===== config.mk =====
export PLATFORM = ihp-sg13g2
export DESIGN_NAME = pipe_if_queue
export DESIGN_NICKNAME = d
export VERILOG_FILES = /design/src/rtl/pipe_if_pkg.sv /design/src/rtl/pipe_if_queue_fetch_fifo.sv /design/src/rtl/pipe_if_queue.sv
export SDC_FILE = /design/constraint.sdc
export NUM_CORES = 1
export LEC_CHECK = 0
export ABC_AREA = 1
export BUFFER_PORTS_ARGS = -buffer_cell sg13g2_buf_2
export CORE_UTILIZATION = 25
export CTS_BUF_LIST = sg13g2_buf_8
export DETAILED_ROUTE_END_ITERATION = 6
export MAX_ROUTING_LAYER = Metal4
export PLACE_DENSITY_LB_ADDON = 0.12
export SLEW_MARGIN = 20
export SYNTH_ARGS = -nofsm -noshare
export SYNTH_HDL_FRONTEND = slang
export SYNTH_SLANG_ARGS = --single-unit

===== constraint.sdc =====
create_clock -name clk -period 4 [get_ports clk]
set_input_delay 0.6 -clock clk [delete_from_list [all_inputs] [get_ports clk]]
set_output_delay 0.6 -clock clk [all_outputs]
set_load 0.1 [all_outputs]

===== src/rtl/pipe_if_pkg.sv =====
`default_nettype none
// +--------------------------------------------------------------------+
// | pipe_if_pkg                                                        |
// | Shared encodings and types for the queued instruction-fetch stage. |
// | Revision: 1.0 - initial release                                    |
// +--------------------------------------------------------------------+
package pipe_if_pkg;

  // Next-PC source encoding shared with the legacy combinational IF stage
  localparam logic [2:0] PC_SEL_J   = 3'b000;
  localparam logic [2:0] PC_SEL_R   = 3'b001;
  localparam logic [2:0] PC_SEL_SEQ = 3'b010;
  localparam logic [2:0] PC_SEL_B   = 3'b100;

  localparam int          XLEN_DEFAULT     = 32;
  localparam logic [31:0] RESET_PC_DEFAULT = 32'h0000_0000;

  // One fetch-queue slot at the default machine width
  typedef struct packed {
    logic [XLEN_DEFAULT-1:0] pc;
    logic [XLEN_DEFAULT-1:0] pc4;
    logic [XLEN_DEFAULT-1:0] instr;
  } fq_entry_t;

  // Only the three jump/branch codes redirect; every other code is sequential
  function automatic logic is_redirect(input logic [2:0] sel);
    return (sel == PC_SEL_J) || (sel == PC_SEL_R) || (sel == PC_SEL_B);
  endfunction

endpackage
`default_nettype wire


===== src/rtl/pipe_if_queue_fetch_fifo.sv =====
`default_nettype none
// +--------------------------------------------------------------------+
// | fetch_fifo                                                         |
// | Synchronous FIFO for fetched entries; flush beats push and pop.    |
// | Revision: 1.0 - initial release                                    |
// +--------------------------------------------------------------------+
module fetch_fifo
  import pipe_if_pkg::*;
#(
  parameter int  DEPTH   = 4,
  parameter type ENTRY_T = fq_entry_t
) (
  input  logic                 clk,
  input  logic                 rst,
  input  logic                 push,
  input  logic                 pop,
  input  logic                 flush,
  input  ENTRY_T               wdata,
  output ENTRY_T               rdata,
  output logic [$clog2(DEPTH):0] count,
  output logic                 full,
  output logic                 empty
);

  localparam int AW = $clog2(DEPTH);
  localparam int CW = AW + 1;

  ENTRY_T        mem [DEPTH];
  logic [AW-1:0] wptr;
  logic [AW-1:0] rptr;
  logic          do_push;
  logic          do_pop;

  assign empty   = (count == '0);
  assign full    = (count == CW'(DEPTH));
  assign do_push = push & ~flush;
  assign do_pop  = pop & ~flush & ~empty;
  assign rdata   = mem[rptr];

  // Pointer and occupancy bookkeeping; flush empties the queue in one cycle
  always_ff @(posedge clk or posedge rst) begin
    if (rst) begin
      wptr  <= '0;
      rptr  <= '0;
      count <= '0;
    end else if (flush) begin
      wptr  <= '0;
      rptr  <= '0;
      count <= '0;
    end else begin
      if (do_push) wptr <= wptr + 1'b1;
      if (do_pop)  rptr <= rptr + 1'b1;
      count <= count + CW'(do_push) - CW'(do_pop);
    end
  end

  // Entry storage needs no reset: occupancy decides what is visible
  always_ff @(posedge clk) begin
    if (do_push) mem[wptr] <= wdata;
  end

endmodule
`default_nettype wire


===== src/rtl/pipe_if_queue.sv =====
`default_nettype none
// +--------------------------------------------------------------------+
// | pipe_if_queue                                                      |
// | Instruction fetch: PC select, 1-cycle imem read, fetch queue with  |
// | valid/ready toward decode and same-cycle bypass when empty.        |
// | Revision: 1.0 - initial release                                    |
// +--------------------------------------------------------------------+
module pipe_if_queue
  import pipe_if_pkg::*;
#(
  parameter int               XLEN     = 32,
  parameter logic [XLEN-1:0]  RESET_PC = XLEN'(RESET_PC_DEFAULT),
  parameter int               FQ_DEPTH = 4,
  parameter int               IMEM_AW  = 11
) (
  input  logic                    clk,
  input  logic                    rst,
  input  logic [2:0]              pc_mux_sel,
  input  logic [XLEN-1:0]         j_pc,
  input  logic [XLEN-1:0]         r_pc,
  input  logic [XLEN-1:0]         b_pc,
  input  logic                    halt,
  output logic                    imem_req,
  output logic [IMEM_AW-1:0]      imem_addr,
  input  logic [XLEN-1:0]         imem_rdata,
  output logic                    out_valid,
  input  logic                    out_ready,
  output logic [XLEN-1:0]         out_pc,
  output logic [XLEN-1:0]         out_pc4,
  output logic [XLEN-1:0]         out_instr,
  output logic [$clog2(FQ_DEPTH):0] fq_count
);

  localparam int CW = $clog2(FQ_DEPTH) + 1;

  typedef struct packed {
    logic [XLEN-1:0] pc;
    logic [XLEN-1:0] pc4;
    logic [XLEN-1:0] instr;
  } entry_t;

  logic [XLEN-1:0] pc;
  logic [XLEN-1:0] tag_pc;
  logic [XLEN-1:0] sel_src;
  logic [XLEN-1:0] target;
  logic            inflight;
  logic            redirect;
  logic            credit;
  logic [CW:0]     occupancy;
  logic            pop;
  logic            fifo_push;
  logic            fifo_pop;
  logic            fifo_full;
  logic            fifo_empty;
  entry_t          incoming;
  entry_t          fifo_head;
  entry_t          head;

  assign redirect = is_redirect(pc_mux_sel);

  // Redirect target from the selected source, forced to word alignment
  always_comb begin
    sel_src = b_pc;
    case (pc_mux_sel)
      PC_SEL_J: sel_src = j_pc;
      PC_SEL_R: sel_src = r_pc;
      default:  sel_src = b_pc;
    endcase
    target = {sel_src[XLEN-1:2], 2'b00};
  end

  // A slot is reserved for the outstanding read, so the queue can never overflow
  assign occupancy = {1'b0, fq_count} + {{CW{1'b0}}, inflight};
  assign credit    = occupancy < (CW+1)'(FQ_DEPTH);
  assign imem_req  = ~rst & ~halt & ~redirect & credit;
  assign imem_addr = pc[IMEM_AW+1:2];

  assign incoming.pc    = tag_pc;
  assign incoming.pc4   = tag_pc + XLEN'(4);
  assign incoming.instr = imem_rdata;

  // An arriving response is shown directly when the queue is empty
  assign out_valid = ~rst & ~redirect & (~fifo_empty | inflight);
  assign head      = fifo_empty ? incoming : fifo_head;
  assign out_pc    = head.pc;
  assign out_pc4   = head.pc4;
  assign out_instr = head.instr;

  assign pop       = out_valid & out_ready;
  assign fifo_push = inflight & ~redirect & ~(fifo_empty & pop);
  assign fifo_pop  = pop & ~fifo_empty;

  // PC advance, redirect and in-flight tag tracking
  always_ff @(posedge clk or posedge rst) begin
    if (rst) begin
      pc       <= RESET_PC;
      tag_pc   <= '0;
      inflight <= 1'b0;
    end else if (redirect) begin
      pc       <= target;
      inflight <= 1'b0;
    end else begin
      inflight <= imem_req;
      if (imem_req) begin
        tag_pc <= pc;
        pc     <= pc + XLEN'(4);
      end
    end
  end

  fetch_fifo #(
    .DEPTH   (FQ_DEPTH),
    .ENTRY_T (entry_t)
  ) u_fifo (
    .clk   (clk),
    .rst   (rst),
    .push  (fifo_push),
    .pop   (fifo_pop),
    .flush (redirect),
    .wdata (incoming),
    .rdata (fifo_head),
    .count (fq_count),
    .full  (fifo_full),
    .empty (fifo_empty)
  );

  // A push into a full queue must coincide with a pop
  assert property (@(posedge clk) disable iff (rst) !(fifo_push && fifo_full && !fifo_pop));

endmodule
`default_nettype wire


==> results of run 1 <==
-- registers in the layout, indices dropped and copies added (netlist names) --
name and count:
u_fifo.mem 368, pc 30, tag_pc 30, u_fifo.count 3, u_fifo.rptr 2, u_fifo.wptr 2
inflight 1
-- final timing paths --
check / slack (ns) / from / cells past startpoint / to
hold reg to reg: 0.30 / u_fifo.mem[0][63] / 2 / u_fifo.mem[0][63]
max in group asynchronous: 2.68 / rst / 5 / tag_pc[31]
min in group asynchronous: 0.54 / rst / 2 / pc[16]
setup / recovery: 0.35 / tag_pc[4] / 25 / out_pc4[29]
setup reg to reg: 1.14 / u_fifo.count[1] / 14 / u_fifo.mem[2][24]
hold / removal: 0.30 / u_fifo.mem[0][63] / 2 / u_fifo.mem[0][63]
-- Yosys cell counts (4+ instances only) --
library cell | instances | area [um^2]
dfrbpq_1 | 436 | 21400
o21ai_1 | 408 | 3700
a21oi_1 | 404 | 3670
nand2_1 | 370 | 2690
inv_1 | 283 | 1540
nor2_1 | 270 | 1960
buf_1 | 233 | 1690
a22oi_1 | 90 | 976
nand3_1 | 38 | 345
xnor2_1 | 20 | 290
mux2_1 | 16 | 290
nor3_1 | 16 | 145
a221oi_1 | 15 | 218
nand2_2 | 13 | 142
buf_2 | 10 | 90.7
a21o_1 | 9 | 114
nor2_2 | 8 | 87.1
nor2b_1 | 8 | 72.6
nand4_1 | 7 | 76.2
nor3_2 | 6 | 98.0
nand2b_1 | 4 | 36.3
-- stage by stage --
stage,TNS (ns),worst slack [ns],instance area (um^2),power [W]
2_1_floorplan,0,0.599,42500,0.0131
3_3_place_gp,0,0.147,45200,0.0151
3_5_place_dp,0,0.0953,45200,0.0151
4_1_cts,0,0.0120,46800,0.0175
5_1_grt,-0.0400,-0.0256,47000,0.0183
6_report,0,0.349,47000,0.0173
-- worst max-delay path: cells and delay by family, from the launching register on --
family / cells / cell delay [ns]
and+or+nand+nor: 20 / 2.02
buffers and inverters: 5 / 0.48
DFF: 1 / 0.18
-- kinds of logic after synthesis --
logic type                synth area share
and+or+nand+nor                      0.143
buffers and inverters               0.0855
DFF                                  0.537
muxes                              0.00730
AOI/OAI and AO/OA                    0.218
xor gates and xnor gates           0.00839
other                             0.000365
-- power groups by stage --
stage	Sequential, W	Combinational [W]	Clock, W
after global placement	0.00832	0.00677	0
final	0.00826	0.00669	0.00235
after CTS	0.00828	0.00683	0.00243
after detailed placement	0.00834	0.00680	0
after global routing	0.00837	0.00730	0.00259
after floorplan	0.00812	0.00496	0
-- area by class of cell --
cell class,count,share of cell area
Sequential cell,436,0.454
Tie cell,372,0.0574
Multi-Input combinational cell,1710,0.320
Clock inverter,4,0.000463
Clock buffer,65,0.0326
Timing Repair Buffer,565,0.103
Inverter,284,0.0329
-- routing by layer --
metal | vias up | wire, um
Metal5 | - | 0
Metal4 | 0 | 342
Metal1 | 10300 | -
Metal2 | 8549 | 46200
Metal3 | 109 | 46800
-- timing repair --
item,4_1_cts,5_1_grt
endpoints found under the setup margin,6,6
pin swaps,2,12
setup buffers,5,27
hold buffers,0,0
resized for setup,2,8
==> flow_summary_export.csv, run 1 <==
group,metric,value,unit
sta,fmax,0.274,GHz
power,power_frac_seq,0.478,
die,rows,105,
die,initial_core_util,0.252,
sta,holdWs,0.299,ns
layout,layout_commonest_cell,"dfrbpq_1",
logic_synthesis,yosys_most_used_dff,"dfrbpq_1",
grt,grt_pass1_wl,142000,um
critical_path,crit_required,3.40,ns
sta,period_share,0.913,
grt,grt-busiest-layer,"Metal2",
place,hpwlAfterDp,73800,um
logic_synthesis,synth_warnings,1,
clock_tree,htreeDepth,3,
worst_hold_path,hp-class,"flip-flop to flip-flop",
power,switchingPower,0.00661,W
clock_tree,worstSkewPairLatency,0.35,ns
layout,stdcell_count,3436,
grt,use_metal4,0,
sta,rsz0062_at_grt,"true",
power,clkPwrFrac,0.136,
grt,grt_usage,0.0876,
clock_tree,cts_buffers,64,
detailed_routing,finalWirelength,93300,um
die,io_pins,247,
power,power.density,368,nW/um^2
clock_tree,clk_pin_slew_worst_paths,0.04,ns
sta,worst_pin_slew,0.647,ns
sta,period_needed,3.65,ns
power,p_int,0.0107,W
layout,syn_to_final_growth,18.3,%
logic_synthesis,synth_cells,2678,
layout,final_nets,3568,
grt,antenna_found_initial,0,
sta,clock_skew,0.0168,ns
logic_synthesis,syn_area,39800,um^2
critical_path,crit_slowest_cell,"dfrbpq_1",
logic_synthesis,synth_area_per_cell,14.9,um^2
grt,grt_use_metal2,0.139,
critical_path,cp-start-kind,"flip-flop",
die,die_h,434,um
critical_path,end_kind,"output pin",
grt,grt_max_degree,9,
critical_path,critPathKind,"flip-flop to output pin",
logic_synthesis,synth_cell_types,29,
layout,multi_input_area,15000,um^2
die,die_w,434,um
critical_path,crit_fanout,5,
critical_path,cp_common_cell,"nor2_2",
grt,grtUsagemetal3,0.117,
detailed_routing,drc,0,
die,core,158000,um^2
clock_tree,root_buffer,"buf_8",
grt,first_global_vias,20200,
critical_path,crit_arrival,3.05,ns
power,ir_drop,6.15,mV
sta,slew_headroom,0.742,
run_status,status,"complete, no violations",
layout,final_cell_mix,"435 x dfrbpq_1, 408 x o21ai_1, 402 x a21oi_1",
layout,n_antenna_cell,0,
clock_tree,clockBufferDepth,3,
place,place_inst,3335,
power,switching_share,0.382,
power,p_comb_frac,0.387,
die,tap_cells,0,
run,drv_cap,0,
detailed_routing,routedWlPerCell,27.2,um
die,die_area,188000,um^2
layout,register_area,21400,um^2
detailed_routing,vias_per_cell,5.52,
layout,nFillCells,10900,
sta,setup_viol,0,
logic_synthesis,ys_ff_latch,436,
detailed_routing,drt_first_pass_iters,5,
clock_tree,cts.sinks,436,
sta,drv_slew,0,
clock_tree,cts_tree,"done",
place,numPortBuffers,236,
layout,drive_gt1_frac,0.102,
detailed_routing,ant_nets,0,
detailed_routing,num_vias,19000,
place,place_congestion,0.734,
critical_path,slowest_delay,0.18,ns
layout,post-route-util,0.298,
logic_synthesis,synth_seq_area_share,0.537,
grt,grt_overflow,0,
power,p_leak,7080,nW
detailed_routing,drt_iter0_markers,699,
sta,fanout_violations,0,
sta,hold_viol_final,0,
Note: power is estimated with default switching activity, not from simulation.
==> run 2: changes to the inputs <==
--- a/config.mk
+++ b/config.mk
@@ -5,8 +5,8 @@
 export SDC_FILE = /design/constraint.sdc
 export NUM_CORES = 1
 export LEC_CHECK = 0
-export ABC_AREA = 1
 export BUFFER_PORTS_ARGS = -buffer_cell sg13g2_buf_2
+export CAP_MARGIN = 20
 export CORE_UTILIZATION = 25
 export CTS_BUF_LIST = sg13g2_buf_8
 export DETAILED_ROUTE_END_ITERATION = 6
@@ -16,3 +16,4 @@
 export SYNTH_ARGS = -nofsm -noshare
 export SYNTH_HDL_FRONTEND = slang
 export SYNTH_SLANG_ARGS = --single-unit
+export TNS_END_PERCENT = 20
==> run 2 against run 1 <==
Cell area shrank 3.1%. Synthesized cell count is 31% lower. Final cell count is 29% lower. Clock power barely moved. Non-clock buffer count shrank 134. Combinational power decreased by 55%. Power decreased by 25%. Clock skew fell by 0.0062 ns. Flip-flop and latch count unchanged. Critical path type unchanged. Critical endpoint is now out_pc4[31]. Largest cell class unchanged.
==> flow_summary_export.csv, run 2 <==
group,metric,value,unit
sta,drv_slew,0,
die,tap_cells,0,
grt,grt_pass1_wl,127000,um
sta,clock_skew,0.0106,ns
critical_path,crit_chain,"nand4_1 -> nor4_2 -> buf_1 -> nand4_1 -> xor2_1 -> o21ai_1 -> buf_2",
critical_path,setup.worst_path.start,"tag_pc[5]",
sta,tns,0,ns
place,numPortBuffers,236,
layout,post-route-util,0.283,
logic_synthesis,ys_ff_latch,436,
clock_tree,clockBufferDepth,3,
place,place_inst,2388,
detailed_routing,ant_nets,0,
logic_synthesis,synth_comb_area_leader,"multiplexers",
layout,layout_commonest_cell,"dfrbpq_1",
logic_synthesis,synth.most_common_cell,"dfrbpq_1",
logic_synthesis,yosys_most_used_dff,"dfrbpq_1",
sta,slew_headroom,0.710,
place,hpwlAfterDp,66000,um
detailed_routing,routedWlPerCell,35.2,um
sta,period_share,0.825,
logic_synthesis,synth_area_leaders,"dfrbpq_1 53%, mux2_1 16%, mux4_1 8.7%",
layout,final_nets,2589,
critical_path,r2r_cells,8,
critical_path,r2r_setup_slack,1.59,ns
clock_tree,clk_pin_slew_worst_paths,0.03,ns
logic_synthesis,synth_seq_area_share,0.527,
die,die_area,191000,um^2
die,die_w,438,um
critical_path,crit_end,"out_pc4[31]",
logic_synthesis,synth_cells,1838,
grt,grt_overflow,0,
grt,antenna_found_initial,0,
clock_tree,postCtsSetupRepairBufs,0,
sta,hold_viol_final,0,
layout,regMostFlops,"u_fifo.mem",
power,ir_drop,8.04,mV
die,die_h,438,um
logic_synthesis,synth_area_per_cell,22.0,um^2
logic_synthesis,syn_area,40500,um^2
critical_path,reg2reg_from,"u_fifo.count[1]",
sta,period_needed,3.30,ns
critical_path,r2r-end,"u_fifo.mem[2][61]",
clock_tree,cts_tree,"done",
layout,drive_gt1_frac,0.128,
logic_synthesis,synthSimpleGateAreaFrac,0.0821,
detailed_routing,drt_first_pass_iters,4,
critical_path,slowest_delay,0.56,ns
critical_path,critPathTopFamily,"simple AND/OR/NAND/NOR gates",
critical_path,end_kind,"output pin",
detailed_routing,finalWirelength,86400,um
critical_path,crit_fanout,8,
sta,holdWs,0.286,ns
detailed_routing,drc,0,
die,rows,106,
critical_path,crit_cells,7,
clock_tree,cts.sinks,436,
critical_path,cp_common_cell,"nand4_1",
logic_synthesis,synth_compound_area_frac,0.0590,
critical_path,critPathKind,"flip-flop to output pin",
layout,largest_reg_flops,368,
critical_path,crit_slowest_cell,"nor4_2",
sta,fanout_violations,0,
logic_synthesis,synth_top_area_share,0.527,
grt,grt_usage,0.0796,
logic_synthesis,netlist_top_cells_count,"436 x dfrbpq_1, 350 x mux2_1, 142 x o21ai_1",
die,initial_core_util,0.251,
run_status,status,"complete, no violations",
sta,setup_viol,0,
critical_path,crit_required,3.40,ns
detailed_routing,vias_per_cell,5.95,
grt,first_global_vias,16600,
clock_tree,root_buffer,"buf_8",
layout,final_cell_mix,"436 x dfrbpq_1, 368 x tiehi, 350 x mux2_1",
logic_synthesis,synth_warnings,1,
layout,stdcell_count,2455,
layout,n_antenna_cell,0,
logic_synthesis,synthMuxAreaShare,0.243,
detailed_routing,drt_iter0_markers,380,
run,drv_cap,0,
place,placed_area,44000,um^2
logic_synthesis,synth_top_cell_by_area,"dfrbpq_1",
layout,fin_area,45600,um^2
place,place_congestion,0.695,
sta,worst_pin_slew,0.727,ns
clock_tree,worstSkewPairLatency,0.34,ns
logic_synthesis,synth_xor_xnor_area_share,0.0172,
critical_path,worst-path-buf-inv,2,
power,power.density,286,nW/um^2
layout,syn_to_final_growth,12.5,%
layout,top_regs,"u_fifo.mem x368, pc x30, tag_pc x30",
clock_tree,cts_buffers,64,
power,p_leak,7430,nW
die,core,161000,um^2
clock_tree,htreeDepth,3,
die,io_pins,247,
critical_path,cp-start-kind,"flip-flop",
sta,rsz0062_at_grt,"false",
worst_hold_path,hp-class,"flip-flop to flip-flop",
critical_path,crit_arrival,2.70,ns
grt,grt_max_degree,9,
detailed_routing,num_vias,14600,
layout,nFillCells,10700,
clock_tree,cts-hold-fix-buffers,0,
clock_tree,ctsResizeCount,0,
logic_synthesis,synth_cell_types,36,
sta,fmax,0.303,GHz
==> run 2: cell types whose count changed after synthesis, sizes merged, moves of 12 or more <==
cell,previous run,this run
a21oi,404,79
a22oi,90,23
inv,284,18
mux2,16,350
mux4,0,92
nand2,383,141
nand2b,4,16
nand4,7,25
nor2,278,89
nor3,22,9
o21ai,408,142
xor2,3,32
==> run 2: cells by family after synthesis <==
family / Yosys count
compound gates: 254
xor+xnor: 48
buf+inv: 269
flops: 436
mux: 442
other cells: 2
simple gates: 387
==> run 2: routing by layer <==
metal | vias up | GRT usage | wire [um]
Metal5 | - | - | 0
Metal3 | 61 | 0.109 | 44300
Metal2 | 6775 | 0.123 | 41800
Metal1 | 7781 | - | -
Metal4 | 0 | 0 | 370
==> run 2: final cells by class <==
type,instances,area (um^2),share of cell area
tie,372,2700,0.0592
timing repair buffer,431,3580,0.0786
clock inverter,1,5.44,0.000119
clock buffer,66,1560,0.0342
inverter,18,98.0,0.00215
multi-input combinational,1131,16300,0.357
sequential,436,21400,0.469
==> run 2: worst min path at each step <==
stage | slack [ns] | depth (start not counted) | start | endpoint
floorplan | 0.26 | 2 | u_fifo.mem[0][34] | u_fifo.mem[0][34]
global placement | 0.27 | 2 | u_fifo.mem[3][56] | u_fifo.mem[3][56]
detailed placement | 0.28 | 2 | u_fifo.mem[0][46] | u_fifo.mem[0][46]
CTS | 0.29 | 2 | u_fifo.mem[0][46] | u_fifo.mem[0][46]
global route | 0.29 | 2 | u_fifo.mem[0][38] | u_fifo.mem[0][38]
finish | 0.29 | 2 | u_fifo.mem[3][35] | u_fifo.mem[3][35]
==> run 2: report_power, final <==
group          internal, W  total [W]  switching, W
logic              0.00116    0.00304       0.00188
registers          0.00721    0.00762      0.000410
clock network      0.00122    0.00237       0.00115
total              0.00958     0.0130       0.00344
==> run 2: stage by stage <==
| stage | setup slack, ns | total power (W) |
|---|---|---|
| after global routing | 0.349 | 0.0136 |
| final | 0.699 | 0.0130 |
| after floorplan | 1.32 | 0.0101 |
| after CTS | 0.570 | 0.0132 |
| after detailed placement | 0.975 | 0.0108 |
| after global placement | 1.04 | 0.0107 |
==> run 2: worst register-to-register path: stages, from the launching register on <==
cell,delay (ns)
dfrbpq_1,0.24
or3_1,0.30
o21ai_1,0.17
nor4_1,0.59
buf_1,0.28
buf_1,0.31
buf_1,0.25
nor2_1,0.07
a21oi_1,0.07
==> run 3: changes to the inputs <==
==> constraint.sdc (replaced) <==
create_clock -name clk -period 3.4 [get_ports clk]
set_input_delay 0.51 -clock clk [delete_from_list [all_inputs] [get_ports clk]]
set_output_delay 0.51 -clock clk [all_outputs]
set_load 0.1 [all_outputs]
==> run 3 against run 2 <==
Global-route usage rose by 0.14 points. Worst setup slack got worse by 0.31 ns. Largest cell class unchanged. Clock power rose by 16%. Flip-flop and latch count did not move. Highest routed layer unchanged. Cell area rose by 1.1%.
==> flow_summary_export.csv, run 3 (synthesis results as in run 2) <==
group,metric,value,unit
layout,syn_to_final_growth,13.7,%
sta,tns,0,ns
clock_tree,cts_tree,"done",
clock_tree,postCtsSetupRepairBufs,0,
sta,clock_skew,0.0105,ns
layout,drive_gt1_frac,0.133,
clock_tree,htreeDepth,3,
detailed_routing,wl_metal4,380,um
detailed_routing,num_vias,14600,
grt,grt_pass1_wl,129000,um
sta,worst_pin_slew,0.552,ns
clock_tree,clk_pin_slew_worst_paths,0.03,ns
critical_path,cp-start-kind,"flip-flop",
layout,fin_area,46100,um^2
critical_path,crit_required,2.89,ns
die,io_pins,247,
detailed_routing,routedWlPerCell,35.4,um
sta,fanout_violations,0,
critical_path,critPathKind,"flip-flop to output pin",
sta,drv_slew,0,
power,power.density,335,nW/um^2
detailed_routing,drt_first_pass_iters,4,
die,rows,106,
critical_path,crit_arrival,2.51,ns
place,numPortBuffers,236,
run,drv_cap,0,
detailed_routing,wl_metal2,43000,um
sta,setup_viol,0,
grt,antenna_found_initial,0,
clock_tree,worstSkewPairLatency,0.34,ns
power,p_leak,7430,nW
place,placed_area,44500,um^2
layout,largest_reg_flops,368,
layout,top_regs,"u_fifo.mem x368, pc x30, tag_pc x30",
grt,grt_max_degree,9,
run_status,status,"complete, no violations",
place,place_congestion,0.694,
power,ir_drop,5.92,mV
die,die_h,438,um
clock_tree,cts_buffers,64,
detailed_routing,drc,0,
die,initial_core_util,0.251,
layout,regMostFlops,"u_fifo.mem",
grt,first_global_vias,16600,
die,die_area,191000,um^2
sta,period_share,0.887,
sta,period_needed,3.02,ns
layout,nFillCells,10600,
detailed_routing,vias_per_cell,5.92,
clock_tree,ctsResizeCount,0,
place,hpwlAfterDp,66700,um
sta,slew_headroom,0.780,
layout,final_cell_mix,"436 x dfrbpq_1, 368 x tiehi, 350 x mux2_1",
die,core,161000,um^2
worst_hold_path,hp-class,"flip-flop to flip-flop",
detailed_routing,drt_iter0_markers,504,
detailed_routing,finalWirelength,87300,um
die,die_w,438,um
layout,n_antenna_cell,0,
grt,grt_overflow,0,
clock_tree,cts-hold-fix-buffers,0,
layout,final_nets,2598,
sta,hold_viol_final,0,
sta,fmax,0.332,GHz
critical_path,crit_fanout,8,
clock_tree,cts.sinks,436,
clock_tree,root_buffer,"buf_8",
clock_tree,clockBufferDepth,3,
die,tap_cells,0,
layout,layout_commonest_cell,"dfrbpq_1",
detailed_routing,wl_metal3,43900,um
critical_path,end_kind,"output pin",
grt,grt_usage,0.0811,
detailed_routing,ant_nets,0,
sta,rsz0062_at_grt,"false",
[run 3: power breakdown]
| group | switching (W) | internal (W) |
|---|---|---|
| clock network | 0.00134 | 0.00141 |
| logic | 0.00224 | 0.00148 |
| registers | 0.000482 | 0.00848 |
[run 3: path summary, 6_finish.rpt]
| check | slack, ns | cells past startpoint | from | end |
|---|---|---|---|---|
| setup reg to reg | 1.23 | 8 | u_fifo.count[2] | u_fifo.mem[1][22] |
| max in group asynchronous | 2.02 | 5 | rst | tag_pc[5] |
| min in group asynchronous | 0.63 | 2 | rst | tag_pc[20] |
| hold reg to reg | 0.28 | 2 | u_fifo.mem[3][54] | u_fifo.mem[3][54] |
| hold / removal | 0.28 | 2 | u_fifo.mem[3][54] | u_fifo.mem[3][54] |
| setup / recovery | 0.38 | 8 | tag_pc[5] | out_pc4[30] |
[run 3: worst max-delay path: stages, from the launching register on]
cell      delay, ns
dfrbpq_1       0.28
nand4_1        0.15
buf_1          0.17
nor4_2         0.45
buf_1          0.29
nand4_1        0.16
xor2_1         0.19
o21ai_1        0.30
buf_16         0.16
[run 3: stage by stage]
stage / worst slack (ns) / hold slack [ns] / util / total power [W] / instances
5_1_grt: 0.0414 / 0.299 / 0.286 / 0.0161 / 2465
3_3_place_gp: 0.584 / 0.272 / 0.276 / 0.0128 / 2397
3_5_place_dp: 0.617 / 0.278 / 0.276 / 0.0128 / 2397
4_1_cts: 0.196 / 0.289 / 0.286 / 0.0156 / 2465
6_report: 0.384 / 0.285 / 0.286 / 0.0154 / 2465
2_1_floorplan: 0.892 / 0.262 / - / 0.0119 / 2208
[run 3: layout make-up]
class	instances	area [um^2]	share of cell area
flip-flops and latches	436	21400	0.464
repair buffers	440	4080	0.0885
multi-input cells	1131	16300	0.353
tie cells	372	2700	0.0586
clock buffers	65	1530	0.0333
clock inverters	3	18.1	0.000394
inverters	18	98.0	0.00213
[run 3: per-layer routing]
| metal | global-route usage | up-vias | share of wire |
|---|---|---|---|
| Metal5 | - | - | 0 |
| Metal4 | 0 | 0 | 0.0044 |
| Metal2 | 0.128 | 6715 | 0.49 |
| Metal1 | - | 7807 | - |
| Metal3 | 0.109 | 61 | 0.50 |
